`src/rtl/cardinal_pkg.sv`:
```
// cardinal_pkg: shared definitions for the Cardinal pipeline hazard/stall
// controller.
//   state_t   - controller FSM states (RUN, MEM_WAIT, ERR)
//   REG_W     - register specifier width
//   NOP_INSTR - instruction word loaded into IF/ID when it is flushed
package cardinal_pkg;

  localparam int unsigned REG_W = 5;

  localparam logic [31:0] NOP_INSTR = 32'h0000_0000;

  typedef enum logic [1:0] {
    RUN      = 2'd0,
    MEM_WAIT = 2'd1,
    ERR      = 2'd2
  } state_t;

  // Full-width specifier compare; r0 is an ordinary register here.
  function automatic logic spec_match(input logic [REG_W-1:0] a,
                                      input logic [REG_W-1:0] b);
    return a == b;
  endfunction

endpackage

```
`src/rtl/cardinal_hazard_cmp.sv`:
```
// cardinal_hazard_cmp: purely combinational register-specifier compare between
// the instruction in ID and the producer in EXMEM.
// Ports:
//   id_valid, id_rA, id_rB, id_rD       - ID instruction and its specifiers
//   id_uses_rA, id_uses_rB, id_is_branch - ID operand usage / branch flag
//   exmem_rD, exmem_wrEn                 - EXMEM destination and write enable
//   fwd_rA, fwd_rB                       - take the WB result for rA / rB
//   br_haz                               - branch in ID compares a register
//                                          still being produced in EXMEM
module cardinal_hazard_cmp
  import cardinal_pkg::*;
(
  input  logic             id_valid,
  input  logic [REG_W-1:0] id_rA,
  input  logic [REG_W-1:0] id_rB,
  input  logic [REG_W-1:0] id_rD,
  input  logic             id_uses_rA,
  input  logic             id_uses_rB,
  input  logic             id_is_branch,
  input  logic [REG_W-1:0] exmem_rD,
  input  logic             exmem_wrEn,
  output logic             fwd_rA,
  output logic             fwd_rB,
  output logic             br_haz
);

  logic producer;

  assign producer = id_valid & exmem_wrEn;

  assign fwd_rA = producer & id_uses_rA   & spec_match(exmem_rD, id_rA);
  assign fwd_rB = producer & id_uses_rB   & spec_match(exmem_rD, id_rB);
  // Branches compare rD data in ID, which cannot be forwarded in time,
  // so this becomes a one-cycle stall instead.
  assign br_haz = producer & id_is_branch & spec_match(exmem_rD, id_rD);

endmodule

```
`src/rtl/cardinal_pipe_ctrl.sv`:
```
// cardinal_pipe_ctrl: pipeline hazard and stall controller for the Cardinal
// CMP core. Each cycle it decides whether PC, IF/ID and ID/EXMEM advance,
// hold or take a bubble, produces the operand-forward flags, freezes the pipe
// during an outstanding EXMEM memory/NIC access and flags a sticky timeout.
// Parameters:
//   MAX_WAIT - not-ready cycles tolerated in MEM_WAIT before timeout (1..65535)
//   CNT_W    - width of the saturating stall-cycle counter
// Ports:
//   clk, reset                  - clock, synchronous active-high reset
//   id_*                        - ID-stage instruction information
//   exmem_rD/wrEn/memEn         - EXMEM-stage instruction information
//   dmem_ready                  - EXMEM memory access completes this cycle
//   pc_stall, ifid_stall        - hold PC / IF/ID
//   ifid_flush                  - load a NOP into IF/ID
//   idex_stall                  - hold ID/EXMEM
//   id_kill                     - bubble into ID/EXMEM
//   fwd_rA, fwd_rB              - forward WB result to EXMEM operands
//   mem_timeout                 - sticky memory-timeout error
//   stall_cycles                - saturating count of pc_stall cycles
module cardinal_pipe_ctrl
  import cardinal_pkg::*;
#(
  parameter int unsigned MAX_WAIT = 255,
  parameter int unsigned CNT_W    = 32
) (
  input  logic             clk,
  input  logic             reset,
  input  logic             id_valid,
  input  logic [4:0]       id_rA,
  input  logic [4:0]       id_rB,
  input  logic [4:0]       id_rD,
  input  logic             id_uses_rA,
  input  logic             id_uses_rB,
  input  logic             id_is_branch,
  input  logic             id_branch_taken,
  input  logic [4:0]       exmem_rD,
  input  logic             exmem_wrEn,
  input  logic             exmem_memEn,
  input  logic             dmem_ready,
  output logic             pc_stall,
  output logic             ifid_stall,
  output logic             ifid_flush,
  output logic             idex_stall,
  output logic             id_kill,
  output logic             fwd_rA,
  output logic             fwd_rB,
  output logic             mem_timeout,
  output logic [CNT_W-1:0] stall_cycles
);

  localparam logic [15:0] WAIT_LIMIT = 16'(MAX_WAIT);

  state_t      state, state_next;
  logic [15:0] wait_cnt, wait_next;
  logic        br_haz;
  logic        mem_busy;
  logic        full_stall;
  logic        branch_flush;

  cardinal_hazard_cmp u_cmp (
    .id_valid     (id_valid),
    .id_rA        (id_rA),
    .id_rB        (id_rB),
    .id_rD        (id_rD),
    .id_uses_rA   (id_uses_rA),
    .id_uses_rB   (id_uses_rB),
    .id_is_branch (id_is_branch),
    .exmem_rD     (exmem_rD),
    .exmem_wrEn   (exmem_wrEn),
    .fwd_rA       (fwd_rA),
    .fwd_rB       (fwd_rB),
    .br_haz       (br_haz)
  );

  assign mem_busy     = exmem_memEn & ~dmem_ready;
  assign full_stall   = (state == ERR) | mem_busy;
  assign branch_flush = id_valid & id_is_branch & id_branch_taken;

  always_ff @(posedge clk) begin
    if (reset) begin
      state       <= RUN;
      wait_cnt    <= '0;
      mem_timeout <= 1'b0;
    end else begin
      state       <= state_next;
      wait_cnt    <= wait_next;
      mem_timeout <= (state_next == ERR);
    end
  end

  // wait_cnt counts the MEM_WAIT cycles of the current access; the RUN cycle
  // that detected the miss is cycle 1, so ERR follows MAX_WAIT+1 misses.
  always_comb begin
    state_next = state;
    wait_next  = wait_cnt;
    unique case (state)
      RUN: begin
        if (mem_busy) begin
          state_next = MEM_WAIT;
          wait_next  = 16'd1;
        end
      end
      MEM_WAIT: begin
        if (dmem_ready) begin
          state_next = RUN;
          wait_next  = '0;
        end else if (wait_cnt == WAIT_LIMIT) begin
          state_next = ERR;
        end else begin
          wait_next = wait_cnt + 16'd1;
        end
      end
      ERR: begin
        state_next = ERR;
      end
      default: begin
        state_next = RUN;
        wait_next  = '0;
      end
    endcase
  end

  // Memory freeze outranks the branch hazard, which outranks a taken-branch
  // flush: a branch held in ID must not squash the fetch behind it yet.
  always_comb begin
    pc_stall   = 1'b0;
    ifid_stall = 1'b0;
    idex_stall = 1'b0;
    id_kill    = 1'b0;
    ifid_flush = 1'b0;
    if (full_stall) begin
      pc_stall   = 1'b1;
      ifid_stall = 1'b1;
      idex_stall = 1'b1;
    end else if (br_haz) begin
      pc_stall   = 1'b1;
      ifid_stall = 1'b1;
      id_kill    = 1'b1;
    end else if (branch_flush) begin
      ifid_flush = 1'b1;
    end
  end

  always_ff @(posedge clk) begin
    if (reset) begin
      stall_cycles <= '0;
    end else if (pc_stall && (stall_cycles != '1)) begin
      stall_cycles <= stall_cycles + CNT_W'(1);
    end
  end

endmodule

```
`config.mk`:
```
export PLATFORM = ihp-sg13g2
export DESIGN_NAME = cardinal_pipe_ctrl
export DESIGN_NICKNAME = d
export VERILOG_FILES = /design/src/rtl/cardinal_pkg.sv /design/src/rtl/cardinal_hazard_cmp.sv /design/src/rtl/cardinal_pipe_ctrl.sv
export SDC_FILE = /design/constraint.sdc
export NUM_CORES = 1
export LEC_CHECK = 0
export BUFFER_PORTS_ARGS = -buffer_cell sg13g2_buf_2
export CELL_PAD_IN_SITES_DETAIL_PLACEMENT = 0
export CELL_PAD_IN_SITES_GLOBAL_PLACEMENT = 2
export CORE_MARGIN = 25
export CORE_UTILIZATION = 36
export CTS_CLUSTER_SIZE = 8
export DETAILED_ROUTE_END_ITERATION = 7
export PLACE_DENSITY_LB_ADDON = 0.1
export SYNTH_ARGS = -nofsm -noshare
export SYNTH_HDL_FRONTEND = slang
export SYNTH_SLANG_ARGS = --single-unit
```
`constraint.sdc`:
```
create_clock -name clk -period 2.1 [get_ports clk]
set_clock_uncertainty 0.15 [all_clocks]
set_input_delay 0.105 -clock clk [delete_from_list [all_inputs] [get_ports clk]]
set_output_delay 0.105 -clock clk [all_outputs]
set_load 0.005 [all_outputs]
```
==> out/qor.csv <==
metric,value,unit
routedWlPerCell,23.2,um
cp.arrival,1.71,ns
syn2layout_area_growth,21.8,%
first_pass_iters,4,
drv_cap,0,
die_h,176,um
critical_path.max_fanout,8,
irDropWorstVdd,3.48,mV
num-fill-cells,947,
drt_iter0_drc,83,
start_kind,flip-flop,
yosysTopAreaCellShare,43.1,%
yosys-top-cells-count,"dfrbpq_1 (50), nor2_1 (41), inv_1 (33)",
wl,12.0,mm
die_w,176,um
synth-seq-cells,50,
yosys-top-cells-area,"dfrbpq_1 (43%), mux2_1 (5.7%), nor2_1 (5.2%)",
cts-resized-gates,0,
final_max_slew_viol_count,0,
nets,543,
die_area,30800,um2
hp-class,reg2reg,
ios,70,
htreeDepth,3,
core-area,15100,um2
startpoint,stall_cycles[7]$_SDFFE_PP0P_,
p_sw_share,16.3,%
worstSkewPairLatency,0.24,ns
num_rows,32,
p_clk_share,21.6,%
taps,0,
synth_top_cell_by_area,dfrbpq_1,
fin_crit,1.73,ns
rsz0062_at_grt,false,
clk_path_buf_depth,2,
p_leak,531,nW
antennaDiodeCount,0,
cts_tree,built,
netlist_area,5680,um2
drive_gt1_share,16.4,%
worst_pin_slew,0.341,ns
vias,2830,
cts_buffers,9,
ys_types,33,
initial_utilization,37.6,%
clock.fmax,577,MHz
antenna_left,0,
finalSetupViolCount,0,
grt_max_degree,9,
yosysMostFrequentCell,dfrbpq_1,
post-route-period-util,82.5,%
grt_overflow,0,
ys_seq_area_share,43.1,%
regToRegStartpoint,stall_cycles[7]$_SDFFE_PP0P_,
cts-root-buf,buf_4,
cp.required,2.08,ns
cp-endpoint,stall_cycles[27]$_SDFFE_PP0P_,
intPower,1.51,mW
grt_usage,5.37,%
criticalPathCategory,reg2reg,
power_density,260,nW/um2
r2r_cells,6,
cts.sinks,50,
regToRegEndpoint,stall_cycles[27]$_SDFFE_PP0P_,
p_total,1.80,mW
drv_fanout,0,
route.detailed.drc,0,
syn_inst,373,
gp_routability_congestion,0.483,
seq_power_share,72.1,%
via_per_inst,5.47,
crit_path_end_kind,flip-flop,
status,"complete, no violations",
antenna_found_initial,0,
grt_pass1_wl,19.1,mm
comb_power_share,6.3,%
totalNegativeSetupSlack,0,ns
port_buffers,69,
grt_pass1_vias,2877,
yosys_warnings,1,
max_slew_margin,86.4,%
avgSynthCellArea,15.2,um2
synth_ff_type,dfrbpq_1,
rrSetupSlack,0.37,ns
p_sw,293,uW
hold_viol_final,0,
clk_pin_slew,0.05,ns
hpwl,9.67,mm
==> cell usage in the layout, fill, tap and decap left out, drive strengths merged <==
cell type    netlist  final
a21oi             26     26
tiehi              1     50
or4                4      4
a21o              11     11
or3                6      6
and3               3      3
dlygate4sd3        0      4
a221oi             9      9
a22oi              1      1
dfrbpq            50     50
and4               5      5
inv               33     39
nor2b              9      9
xor2               7      7
mux2              18     18
nor4              17     17
nor3              24     24
xnor2              9      9
or2                4      4
nand3b             3      3
nand3             27     27
and2               9      9
nand2             13     13
nand2b             5      5
nand4             10     10
nor2              42     42
buf               17    102
o21ai             10     10
==> power groups by stage <==
stage | sequential [mW] | combinational [mW] | clock, mW
2_1_floorplan | 1.31 | 0.0605 | 0
3_3_place_gp | 1.32 | 0.107 | 0
3_5_place_dp | 1.32 | 0.107 | 0
4_1_cts | 1.30 | 0.113 | 0.410
5_1_grt | 1.30 | 0.128 | 0.445
6_report | 1.30 | 0.113 | 0.389
==> worst min path at each step <==
stage / slack (ns) / to / depth (start not counted) / from
finish: 0.14 / wait_cnt[5]$_SDFFE_PP0P_ / 2 / wait_cnt[5]$_SDFFE_PP0P_
global route: 0.17 / wait_cnt[5]$_SDFFE_PP0P_ / 2 / wait_cnt[5]$_SDFFE_PP0P_
CTS: 0.15 / wait_cnt[5]$_SDFFE_PP0P_ / 2 / wait_cnt[5]$_SDFFE_PP0P_
detailed placement: 0.13 / wait_cnt[5]$_SDFFE_PP0P_ / 2 / wait_cnt[5]$_SDFFE_PP0P_
global placement: 0.13 / wait_cnt[5]$_SDFFE_PP0P_ / 2 / wait_cnt[5]$_SDFFE_PP0P_
floorplan: 0.11 / state[0]$_SDFF_PP0_ / 2 / exmem_memEn
==> metrics by stage <==
stage	std cells	hold WS, ns	setup WS [ns]	util [%]	cell area, um2
2_1_floorplan	422	0.111	0.633	-	6040
3_3_place_gp	498	0.135	0.393	44.3	6690
3_5_place_dp	498	0.134	0.352	44.3	6690
4_1_cts	517	0.147	0.357	45.8	6920
5_1_grt	517	0.166	0.211	45.8	6920
6_report	517	0.143	0.367	45.8	6920
==> worst max-delay path: stages (launching register included) <==
cell	delay (ns)
dfrbpq_1	0.23
nand4_1	0.21
or3_1	0.30
or3_1	0.17
buf_1	0.15
nor4_1	0.21
mux2_1	0.20
==> kinds of logic (layout without fill, tap and decap cells) <==
group / after synthesis / count (layout) / share of synthesized area (%)
AOI/OAI and AO/OA: 57 / 57 / 10.8
other: 1 / 50 / 0.128
and+or+nand+nor: 181 / 181 / 30.4
muxes: 18 / 18 / 5.75
xor gates and xnor gates: 16 / 16 / 4.09
DFF: 50 / 50 / 43.1
buffers and inverters: 50 / 145 / 5.75
==> metal layers <==
metal   track usage (%)  vias to the layer above  routed length, um
Metal5                0                        -                  0
Metal4                0                        0                 82
Metal1                -                     1592                  -
Metal2             14.6                     1221               7220
Metal3             7.67                       17               4710
==> timing repair <==
action,4_1_cts,5_1_grt
setup buffers,0,0
hold buffers,4,0
hold endpoints to repair,3,0
==> layout make-up <==
type | instances | area [um2] | share of cell area (%)
sequential | 50 | 2450 | 35.4
timing repair buffer | 97 | 867 | 12.5
tie | 50 | 363 | 5.24
multi-input combinational | 272 | 2900 | 41.9
inverter | 33 | 180 | 2.60
clock inverter | 6 | 32.7 | 0.472
clock buffer | 9 | 131 | 1.89
==> state kept, by name, summed over array words and instances (netlist names) <==
register,flops
stall_cycles,32
wait_cnt,16
mem_timeout,1
state,1
(Power assumes the default switching activity.)
